==> src/rtl/osc_freq_meter.sv <==
`timescale 1ns/1ps
// Measures a selected free-running oscillator: a ripple prescaler divides it, and the
// synchronised prescaler MSB rising edges are counted over a window of clk cycles.
module osc_freq_meter #(
  parameter int N_CH  = 12,
  parameter int DIV_W = 4,
  parameter int CNT_W = 16,
  parameter int WIN_W = 16,
  parameter int SEL_W = 4
) (
  input  logic             clk,
  input  logic             rst_n,
  input  logic [N_CH-1:0]  osc_in,
  input  logic [SEL_W-1:0] ch_sel,
  input  logic [WIN_W-1:0] win_cycles,
  input  logic             start,
  input  logic             result_ready,
  output logic             busy,
  output logic             result_valid,
  output logic [CNT_W-1:0] result,
  output logic             overflow,
  output logic             err
);

  localparam logic [1:0] ST_IDLE    = 2'd0;
  localparam logic [1:0] ST_ARM     = 2'd1;
  localparam logic [1:0] ST_MEASURE = 2'd2;
  localparam logic [1:0] ST_DONE    = 2'd3;

  localparam logic [SEL_W:0]   N_CH_L  = (SEL_W+1)'(N_CH);
  localparam logic [CNT_W-1:0] CNT_MAX = '1;

  logic [1:0]       state_reg, state_next;
  logic [SEL_W-1:0] ch_sel_reg;
  logic [WIN_W-1:0] win_reg;
  logic [WIN_W-1:0] win_cnt_reg;
  logic [1:0]       arm_cnt_reg;
  logic [CNT_W-1:0] cnt_reg;
  logic             ovf_reg;
  logic             err_reg;
  logic             presc_clr_reg;
  logic             sync1_reg, sync2_reg, edge_reg;

  logic             osc_mux;
  logic             ch_sel_bad;
  logic             msb_rise;
  logic [DIV_W-1:0] presc_q;
  logic [DIV_W-1:0] stage_clk;

  assign ch_sel_bad = ({1'b0, ch_sel} >= N_CH_L);

  // ch_sel_reg only changes in IDLE, while the prescaler is held cleared, so mux glitches are harmless.
  always_comb begin
    osc_mux = 1'b0;
    for (int i = 0; i < N_CH; i++) begin
      if (ch_sel_reg == SEL_W'(i)) osc_mux = osc_in[i];
    end
  end

  for (genvar gi = 0; gi < DIV_W; gi++) begin : g_presc
    logic q_reg;
    if (gi == 0) begin : g_head
      assign stage_clk[gi] = osc_mux;
    end else begin : g_tail
      assign stage_clk[gi] = ~presc_q[gi-1];
    end
    always_ff @(posedge stage_clk[gi] or posedge presc_clr_reg) begin
      if (presc_clr_reg) q_reg <= 1'b0;
      else               q_reg <= ~q_reg;
    end
    assign presc_q[gi] = q_reg;
  end

  assign msb_rise = sync2_reg & ~edge_reg;

  always_comb begin
    state_next = state_reg;
    case (state_reg)
      ST_IDLE:    if (start) state_next = ch_sel_bad ? ST_DONE : ST_ARM;
      ST_ARM:     if (arm_cnt_reg == 2'd3) state_next = (win_reg == '0) ? ST_DONE : ST_MEASURE;
      ST_MEASURE: if (win_cnt_reg == WIN_W'(1)) state_next = ST_DONE;
      ST_DONE:    if (result_ready) state_next = ST_IDLE;
      default:    state_next = ST_IDLE;
    endcase
  end

  always_ff @(posedge clk or negedge rst_n) begin
    if (!rst_n) begin
      state_reg     <= ST_IDLE;
      ch_sel_reg    <= '0;
      win_reg       <= '0;
      win_cnt_reg   <= '0;
      arm_cnt_reg   <= '0;
      cnt_reg       <= '0;
      ovf_reg       <= 1'b0;
      err_reg       <= 1'b0;
      presc_clr_reg <= 1'b1;
      sync1_reg     <= 1'b0;
      sync2_reg     <= 1'b0;
      edge_reg      <= 1'b0;
    end else begin
      state_reg     <= state_next;
      presc_clr_reg <= (state_next == ST_IDLE) || (state_next == ST_DONE);
      sync1_reg     <= presc_q[DIV_W-1];
      sync2_reg     <= sync1_reg;
      edge_reg      <= sync2_reg;
      case (state_reg)
        ST_IDLE: begin
          if (start) begin
            ch_sel_reg  <= ch_sel;
            win_reg     <= win_cycles;
            cnt_reg     <= '0;
            ovf_reg     <= 1'b0;
            err_reg     <= ch_sel_bad;
            arm_cnt_reg <= '0;
          end
        end
        ST_ARM: begin
          arm_cnt_reg <= arm_cnt_reg + 2'd1;
          win_cnt_reg <= win_reg;
        end
        ST_MEASURE: begin
          win_cnt_reg <= win_cnt_reg - WIN_W'(1);
          if (msb_rise) begin
            if (cnt_reg == CNT_MAX) ovf_reg <= 1'b1;
            else                    cnt_reg <= cnt_reg + CNT_W'(1);
          end
        end
        default: begin
        end
      endcase
    end
  end

  assign busy         = (state_reg != ST_IDLE);
  assign result_valid = (state_reg == ST_DONE);
  assign result       = cnt_reg;
  assign overflow     = ovf_reg;
  assign err          = err_reg;

endmodule

==> config.mk <==
export PLATFORM = ihp-sg13g2
export DESIGN_NAME = osc_freq_meter
export DESIGN_NICKNAME = d
export VERILOG_FILES = /design/src/rtl/osc_freq_meter.sv
export SDC_FILE = /design/constraint.sdc
export NUM_CORES = 1
export LEC_CHECK = 0
export BUFFER_PORTS_ARGS = -buffer_cell sg13g2_buf_2
export CORE_UTILIZATION = 40
export CTS_CLUSTER_SIZE = 6
export DETAILED_ROUTE_END_ITERATION = 10
export GPL_ROUTABILITY_DRIVEN = 0
export PLACE_DENSITY_LB_ADDON = 0.1
export SLEW_MARGIN = 20
export SYNTH_ARGS = -nofsm -noshare
export SYNTH_HDL_FRONTEND = slang
export SYNTH_SLANG_ARGS = --single-unit
==> constraint.sdc <==
create_clock -name clk -period 1.2 [get_ports clk]
set_input_delay 0.06 -clock clk [delete_from_list [all_inputs] [get_ports clk]]
set_output_delay 0.06 -clock clk [all_outputs]
set_load 0.02 [all_outputs]
# --- Word-level counts from Yosys, hierarchy flattened ---
# Index checks and enable logic that the tools add are counted.
op_classes:
  n_mux: 30
  bitwise_logic: 6
  order_cmp: 1
  n_reduce_logical: 13
  add_sub_neg: 3
  eq_ne: 22
op_table:
  columns: ["cell", "count"]
  rows:
  - ["$pmux W16 S2", 2]
  - ["$mux W16", 3]
  - ["$add A16 B1 Y16 const B", 1]
  - ["$eq A16 B1 Y1 const B", 1]
  - ["$eq A16 B16 Y1 const B", 1]
  - ["$eq A4 B3 Y1 const B", 4]
  - ["$eq A4 B4 Y1 const B", 4]
  - ["$logic_not A16 Y1", 1]
  - ["$mux W1", 16]
  - ["$sub A16 B1 Y16 const B", 1]
  - ["$mux W2", 6]
  - ["$eq A2 B2 Y1 const B", 4]
  - ["$eq A4 B2 Y1 const B", 2]
  - ["$ne A2 B2 Y1 const B", 4]
  - ["$pmux W2 S4", 1]
  - ["$reduce_and A4 Y1", 2]
  - ["$reduce_bool A2 Y1", 4]
  - ["$not A1 Y1", 5]
  - ["$eq A4 B1 Y1 const B", 1]
  - ["$ge A4 B4 Y1 const B", 1]
  - ["$logic_not A2 Y1", 2]
  - ["$logic_not A4 Y1", 1]
  - ["$pmux W2 S2", 1]
  - ["$reduce_and A2 Y1", 2]
  - ["5 further kinds", 5]
totals:
  ff_bits: 66
  wordCells: 91
  out_inout_bits: 20
  in_bits: 36

# --- Logic depth before layout (Yosys ltp) ---
# Gate-level depths: netlist of run 1.
logic_depth:
  depth_word: 13
  ltp_mapped: 7
  mapped_depth_nobuf: 6

==> results.cfg, run 1 <==
[status]
status = finished with violations
violations = max-fanout violations

[logic_synthesis]
synth_warnings = 1
synthCells = 337
ys_types = 33
synth_top_cell_area_share = 0.520
syn-cell-area_um2 = 6220
yosysTopAreaCell = dfrbpq_1
synth-seq-cells = 66
synthTopCellsByArea = dfrbpq_1 52%, mux2_1 14%, o21ai_1 4.2%, nand2_1 3.4%, nand3_1 2.5%
ys_seq_area_frac = 0.520
synth_nets = 373
post_synth.cell_area_avg_um2 = 18.5

[critical_path]
r2r-end = result[6]
cp_num_buf_inv = 3
worstSetupPathType = flop to flop
cp_cell_sequence = nand4_1 -> buf_2 -> nor4_2 -> buf_4 -> buf_8 -> a21oi_2 -> o21ai_1 -> a21o_1
r2r_cells = 8
cp_top_family = buffers and inverters
cp_slowest_cell = dfrbpq_1
crit_required_ns = 1.41
crit_fanout = 6
start_kind = flop
cpPeakStageDelay_ns = 0.18
r2r_start = result[3]
endpoint_kind = flop
cp_data_arrival_time_ns = 1.37
rrSetupSlack_ns = 0.05

[timing]
setup_viol_count_final = 0
timing.final.max_slew_violations = 0
period_needed_ns = 1.15
fin_crit_sh = 0.959
fanout_violations = 1
tns_ns = 0
relSlewSlack = 0.907
max_freq_ghz = 0.869
unclocked_pins = 4
worst_clock_skew_ns = 0.00558
rsz0062_at_grt = true
untimed_endpoints = 5
hold_violations = 0
worst_slew_pin_slew_ns = 0.232
fin_hold_ws_ns = 0.0900

[die]
rows = 32
core_um2 = 15000
die_w_um = 160
n_tap_cell = 0
ios = 56
initial_core_util = 0.414
fp.dieH_um = 160
dieArea_um2 = 25500

[grt]
grt.overflow.total = 0
grtUsageTotal = 0.0668
grt_pass1_wl_mm = 19.7
grt_antenna_before_repair = 0
grt_max_degree = 17
grt_pass1_vias = 3120

[power_and_ir_drop]
power.density_nw_per_um2 = 1070
p_int_mw = 6.49
peakVddDrop_mv = 14.2
clockPowerShare = 0.201
p_comb_frac = 0.293
switchingPower_mw = 2.24
p_seq_frac = 0.506
swShare = 0.256
p_leak_nw = 477

[routing]
wl_metal4_um = 110
ant_nets = 0
via_per_inst = 5.83
dr_total_vias = 2938
routedWlPerCell_um = 24.3
drt_wl_total_mm = 12.2
drc = 0
wl_metal2_mm = 6.74
wl_metal3_mm = 5.39
drt_iter0_markers = 97
drtPass1Iterations = 4

[clock_tree]
clkSlewWorstSetupHoldPaths_ns = 0.03
clock_path_buffers = 2
cts_buffers = 17
htree_num_levels = 4
cts_tree = done
cts_root_buffer = buf_4
clk_latency_ns = 0.33

[run]
max_cap_viol_count = 0

[placement]
port_buffers = 55
place_hpwl_mm = 9.23
placed_cell_area_um2 = 7160

[finish]
syn_to_final_growth_pct = 31.5
final_util = 0.544
antennaDiodeCount = 0
final_nets = 528
post-route-cell-area_um2 = 8190
drive_gt1_frac = 0.224
n_fill_cell = 859

[hold_path]
hold_path.class = input port to asynchronous set/reset pin
per-layer routing:
| metal | GRT usage | part of all wire |
|---|---|---|
| Metal3 | 0.108 | 0.44 |
| Metal2 | 0.166 | 0.55 |
| Metal4 | 0 | 0.0090 |
| Metal5 | 0 | 0 |
worst max-delay path by stage:
stage	startpoint	end	cells past startpoint
finish	result[3]	result[6]	8
global route	result[1]	result[13]	7
CTS	state_reg[1]	busy	4
detailed placement	win_cnt_reg[1]	win_cnt_reg[12]	6
global placement	result[1]	result[1]	6
floorplan	result[0]	result[13]	6
repair_timing:
action	CTS	global route
hold endpoints to repair	23	0
resized for setup	2	25
pin swaps	0	13
setup endpoints to repair	1	33
setup buffers	0	3
hold buffers	22	0
area by class of cell:
cell class,instances,area (µm²),share of cell area
Sequential cell,66,3240,0.396
Multi-Input combinational cell,239,2860,0.349
Timing Repair Buffer,151,1510,0.184
Clock buffer,29,479,0.0585
Inverter,17,92.5,0.0113
Clock inverter,2,10.9,0.00133
metrics by stage:
| step | worst slack, ns | power, mW | cells |
|---|---|---|---|
| after floorplan | -0.0381 | 6.09 | 337 |
| after global placement | -0.00286 | 6.82 | 448 |
| after detailed placement | 0.0180 | 6.87 | 448 |
| after CTS | 0.00929 | 8.71 | 501 |
| after global routing | -0.0328 | 9.20 | 504 |
| final | 0.0492 | 8.73 | 504 |
layout by cell type (no fill, tap or decap), types with 5 or more instances in the layout:
| cell type | instances |
|---|---|
| buf_1 | 67 |
| buf_2 | 65 |
| dfrbpq_1 | 62 |
| mux2_1 | 47 |
| nand2_1 | 29 |
| o21ai_1 | 29 |
| dlygate4sd3_1 | 22 |
| inv_1 | 19 |
| buf_8 | 19 |
| nand3_1 | 17 |
| a21oi_1 | 12 |
| xor2_1 | 10 |
| nor3_1 | 9 |
| nor2_1 | 8 |
| nor4_1 | 7 |
| buf_4 | 7 |
| nand4_1 | 6 |
| nand2b_1 | 5 |
| nand3b_1 | 5 |
| nor4_2 | 5 |
| and2_1 | 5 |
| nor2b_1 | 5 |
worst reg2reg max path: cells and delay by family, from the launching register on:
| kind | cells | stage delay (ns) |
|---|---|---|
| buf+inv | 3 | 0.34 |
| simple gates | 2 | 0.23 |
| flops | 1 | 0.18 |
| compound gates | 3 | 0.27 |
kinds of logic (layout without fill, tap and decap cells):
logic type,after synthesis,after routing,synth area share
AOI/OAI and AO/OA,54,54,0.0845
xor gates and xnor gates,13,13,0.0303
buffers and inverters,32,199,0.0367
DFF,66,66,0.520
muxes,47,47,0.137
and+or+nand+nor,125,125,0.192
cells in the mapped netlist (all sizes together):
cell / n
or4: 4
and3: 3
a22oi: 3
xor2: 10
nor2b: 7
nor2: 9
nor3: 12
dfrbpq: 66
nand2b: 7
a221oi: 2
inv: 17
nand3b: 5
a21o: 4
or2: 3
nand3: 17
and4: 2
nor4: 12
a21oi: 16
nand2: 29
and2: 5
o21ai: 29
or3: 4
buf: 15
xnor2: 3
mux2: 47
nand4: 6
power groups by stage:
stage / Combinational [mW] / Sequential [mW] / Clock, mW
2_1_floorplan: 1.70 / 4.39 / 0
3_3_place_gp: 2.40 / 4.42 / 0
3_5_place_dp: 2.44 / 4.42 / 0
4_1_cts: 2.52 / 4.40 / 1.79
5_1_grt: 2.82 / 4.49 / 1.89
6_report: 2.56 / 4.42 / 1.76
Power figures use the tool's default switching activity.
==> run 2: changes to the inputs <==
--- a/config.mk
+++ b/config.mk
@@ -10,7 +10,7 @@
 export CTS_CLUSTER_SIZE = 6
 export DETAILED_ROUTE_END_ITERATION = 10
 export GPL_ROUTABILITY_DRIVEN = 0
-export PLACE_DENSITY_LB_ADDON = 0.1
+export PLACE_DENSITY = 0.66
 export SLEW_MARGIN = 20
 export SYNTH_ARGS = -nofsm -noshare
 export SYNTH_HDL_FRONTEND = slang
==> results.cfg, run 2 (same netlist as run 1, synthesis figures left out) <==
[status]
status = finished with violations
violations = max-fanout violations

[finish]
final_util = 0.538
drive_gt1_frac = 0.219
layout_common_cells = 69 x buf_2, 68 x buf_1, 61 x dfrbpq_1
post-route-cell-area_um2 = 8100
syn_to_final_growth_pct = 30.1
layout_commonest_cell = buf_2
final_nets = 526
n_fill_cell = 821
antennaDiodeCount = 0

[timing]
fanout_violations = 1
worst_slew_pin_slew_ns = 0.240
max_freq_ghz = 0.877
fin_crit_sh = 0.950
period_needed_ns = 1.14
worst_clock_skew_ns = 0.0112
setup_viol_count_final = 0
untimed_endpoints = 5
relSlewSlack = 0.904
timing.final.max_slew_violations = 0
hold_violations = 0
rsz0062_at_grt = true
unclocked_pins = 4

[clock_tree]
clock_path_buffers = 2
cts_tree = done
clk_latency_ns = 0.35
cts_buffers = 17
htree_num_levels = 4
clkSlewWorstSetupHoldPaths_ns = 0.03
cts_root_buffer = buf_4

[grt]
grt_max_degree = 17
grtUsageTotal = 0.0662
grt_antenna_before_repair = 0
grt_pass1_vias = 3027
grt.overflow.total = 0
grt_pass1_wl_mm = 19.2

[placement]
port_buffers = 55
placed_cell_area_um2 = 7100
place_hpwl_mm = 9.09

[power_and_ir_drop]
p_leak_nw = 489
power.density_nw_per_um2 = 1070
peakVddDrop_mv = 11.7

[routing]
routedWlPerCell_um = 24.2
via_per_inst = 5.92
drt_iter0_markers = 173
ant_nets = 0
wl_metal2_mm = 6.66
drtPass1Iterations = 4
wl_metal3_mm = 5.13
drc = 0
drt_wl_total_mm = 12.2
wl_metal4_um = 356
dr_total_vias = 2970

[hold_path]
hold_depth = 4
hold_start = start
hold_path.class = input port to flop
worst_hold_path.endpoint = arm_cnt_reg[0]

[critical_path]
cp_data_arrival_time_ns = 1.36
startpoint = result[3]
r2r-end = result[15]
start_kind = flop
endpoint_kind = flop
crit_required_ns = 1.41
r2r_start = result[3]
crit_fanout = 4
rrSetupSlack_ns = 0.06
worstSetupPathType = flop to flop
r2r_cells = 6

[run]
max_cap_viol_count = 0

[die]
dieArea_um2 = 25500
initial_core_util = 0.414
core_um2 = 15000
die_w_um = 160
n_tap_cell = 0
ios = 56
rows = 32
fp.dieH_um = 160
==> run 2: cell count changes in the layout (fill, tap and decap cells not counted) <==
cell           before  now
a21oi_1            12   14
a21oi_2             4    2
buf_1              67   68
buf_2              65   69
buf_4               7    4
buf_8              19   16
dfrbpq_1           62   61
dfrbpq_2            4    5
dlygate4sd3_1      22   21
nand2b_1            5    6
nand2b_2            2    1
nor4_1              7    6
nor4_2              5    6
==> run 2: worst max path at each step <==
stage,end,cells past startpoint
3_5_place_dp,result[2],6
2_1_floorplan,result[13],6
6_report,result[15],6
3_3_place_gp,result[2],6
4_1_cts,result[2],6
5_1_grt,result[15],6
==> run 2: layout make-up <==
cell class | instances | area (µm²) | area share
Sequential cell | 66 | 3240 | 0.400
Multi-Input combinational cell | 239 | 2850 | 0.352
Timing Repair Buffer | 149 | 1420 | 0.175
Clock buffer | 29 | 479 | 0.0592
Inverter | 17 | 92.5 | 0.0114
Clock inverter | 2 | 10.9 | 0.00134
==> run 2: report_power, final <==
group	switching, mW	internal [mW]
Combinational	1.15	1.33
Clock	0.633	1.12
Sequential	0.427	3.99
==> run 2: per-stage QoR <==
stage	setup TNS, ns	setup slack (ns)	cells	total power [mW]	hold slack, ns
after global routing	-0.396	-0.0566	502	9.13	0.0209
after detailed placement	-0.0428	-0.0291	444	6.80	0.194
after CTS	0	0.00622	496	8.63	0.00270
final	0	0.0598	502	8.66	0.0102
after global placement	-0.0154	-0.00810	444	6.73	0.187
after floorplan	-0.0851	-0.0381	337	6.09	0.156
==> run 2: per-layer routing <==
metal   share of wire  global-route usage  vias to the layer above
Metal2           0.55               0.174                     1328
Metal5        0.00033                   0                        -
Metal3           0.42              0.0986                       68
Metal4          0.029             0.00160                        2
Metal1              -                   -                     1572
==> run 2: timing repair <==
action	in CTS	in global routing
gates cloned	0	0
pin swaps	1	8
setup buffers	0	6
hold endpoints to repair	24	0
endpoints found under the setup margin	2	36
hold buffers	21	0
gates resized for setup	2	18
==> run 2: worst max-delay path: stages, from the launching register on <==
cell and delay, ns:
dfrbpq_1 0.18, nand4_1 0.16, nor4_2 0.19, buf_2 0.14, nor2b_2 0.14, nand3_1 0.13, a21oi_2 0.09
==> run 3: changes to the inputs <==
==> config.mk (replaced) <==
export PLATFORM = ihp-sg13g2
export DESIGN_NAME = osc_freq_meter
export DESIGN_NICKNAME = d
export VERILOG_FILES = /design/src/rtl/osc_freq_meter.sv
export SDC_FILE = /design/constraint.sdc
export NUM_CORES = 1
export LEC_CHECK = 0
export CORE_UTILIZATION = 24
export CTS_CLUSTER_SIZE = 6
export DETAILED_ROUTE_END_ITERATION = 10
export DONT_BUFFER_PORTS = 1
export GPL_ROUTABILITY_DRIVEN = 0
export PLACE_DENSITY = 0.42
export SYNTH_ARGS = -nofsm -noshare
export SYNTH_HDL_FRONTEND = slang
export SYNTH_SLANG_ARGS = --single-unit
==> results.cfg, run 3 (same netlist as run 1, synthesis figures left out) <==
[status]
status = finished with violations
violations = max-fanout violations

[grt]
grt_pass1_wl_mm = 19.8
grt_max_degree = 63
grtUsageTotal = 0.0458
grt_pass1_vias = 2945
grt_antenna_before_repair = 0
grt.overflow.total = 0

[die]
core_um2 = 25500
initial_core_util = 0.245
rows = 42
ios = 56
die_w_um = 196
dieArea_um2 = 38400
fp.dieH_um = 196
n_tap_cell = 0

[routing]
drt_iter0_markers = 115
drtPass1Iterations = 4
via_per_inst = 6.02
dr_total_vias = 2710
routedWlPerCell_um = 28.1
ant_nets = 0
drt_wl_total_mm = 12.7
drc = 0

[power_and_ir_drop]
p_leak_nw = 1140
peakVddDrop_mv = 16.8
power.density_nw_per_um2 = 1220

[finish]
layout_commonest_cell = buf_1
final_cells = 450
drive_gt1_frac = 0.129
layout_common_cells = 72 x buf_1, 59 x dfrbpq_1, 47 x mux2_1
register_area_um2 = 3250
multiInputGateArea_um2 = 2860
n_fill_cell = 1660
antennaDiodeCount = 0
syn_to_final_growth_pct = 29.7
final_nets = 473
final_util = 0.317

[timing]
worst_clock_skew_ns = 0.00402
timing.final.max_slew_violations = 0
relSlewSlack = 0.916
rsz0062_at_grt = true
hold_violations = 0
fanout_violations = 2
fin_crit_sh = 0.946
unclocked_pins = 4
period_needed_ns = 1.14
untimed_endpoints = 5
setup_viol_count_final = 0
worst_slew_pin_slew_ns = 0.211
max_freq_ghz = 0.881

[critical_path]
endpoint_kind = flop
start_kind = flop
crit_fanout = 2
cp_cell_sequence = nor4_2 -> buf_2 -> buf_2 -> nand4_1 -> or4_1 -> nand4_1 -> xor2_1
cp_data_arrival_time_ns = 1.30
crit_required_ns = 1.37
worstSetupPathType = flop to flop
cp_slowest_cell = dfrbpq_2
r2r_start = win_cnt_reg[1]
startpoint = win_cnt_reg[1]
cpPeakStageDelay_ns = 0.19

[clock_tree]
cts_tree = done
cts_buffers = 17
cts_root_buffer = buf_8
clk_latency_ns = 0.29
clkSlewWorstSetupHoldPaths_ns = 0.03
htree_num_levels = 4
clock_path_buffers = 2

[placement]
dpl.cell_count = 391
place_hpwl_mm = 9.30
port_buffers = 0

[hold_path]
hold_path.class = input port to asynchronous set/reset pin

[run]
max_cap_viol_count = 0
## run 3: cell types whose count changed in the layout (fill, tap and decap cells not counted), sizes merged
cell | previous run | this run
dlygate4sd3 | 21 | 22
buf | 157 | 104
## run 3: final timing paths
check                                end  cells past startpoint  slack, ns
setup / recovery           presc_clr_reg                      7       0.06
hold / removal               win_reg[14]                      1       0.03
setup reg to reg           presc_clr_reg                      7       0.06
hold reg to reg                sync2_reg                      0       0.19
max in group asynchronous     result[15]                      1       1.13
min in group clk           ch_sel_reg[2]                      5       0.11
## run 3: repair_timing
item,4_1_cts,5_1_grt
setup buffers,0,4
endpoints found under the hold margin,87,62
hold buffers,22,1
resized for setup,4,21
endpoints found under the setup margin,4,36
pin swaps,0,3
## run 3: layer usage
| metal | routed length [µm] | share of wire | vias up | global-route usage |
|---|---|---|---|---|
| Metal1 | - | - | 1467 | - |
| Metal2 | 6830 | 0.54 | 1227 | 0.108 |
| Metal3 | 5760 | 0.45 | 16 | 0.0783 |
| Metal4 | 71 | 0.0056 | 0 | 0 |
| Metal5 | 0 | 0 | - | 0 |
## run 3: layout make-up
| cell class | instances | area share |
|---|---|---|
| timing repair buffer | 96 | 0.126 |
| sequential | 66 | 0.402 |
| multi-input combinational | 239 | 0.355 |
| inverter | 17 | 0.0115 |
| clock inverter | 2 | 0.00135 |
| clock buffer | 30 | 0.105 |
## run 3: power by group
part	switching, mW	internal (mW)
logic	1.13	1.33
clock network	0.802	2.12
registers	0.452	4.00
total	2.39	7.44
## run 3: metrics by stage
step | TNS, ns | power (mW) | setup WS, ns | hold slack, ns | area (µm²)
final | 0 | 9.83 | 0.0649 | 0.0281 | 8070
after global routing | -0.0249 | 10.4 | -0.0139 | 0.00658 | 8070
after CTS | 0 | 9.83 | 0.00438 | -0.110 | 7890
after detailed placement | -0.0373 | 6.79 | -0.0373 | 0.163 | 6660
after global placement | -0.0304 | 6.78 | -0.0213 | 0.162 | 6660
after floorplan | -0.0851 | 6.09 | -0.0381 | 0.156 | 6230
## run 3: worst max-delay path, delay by kind of cell, from the launching register on
| family | cells | cell delay (ns) |
|---|---|---|
| AND/OR/NAND/NOR | 4 | 0.52 |
| flip-flops | 1 | 0.19 |
| XOR/XNOR | 1 | 0.11 |
| buffers and inverters | 2 | 0.19 |
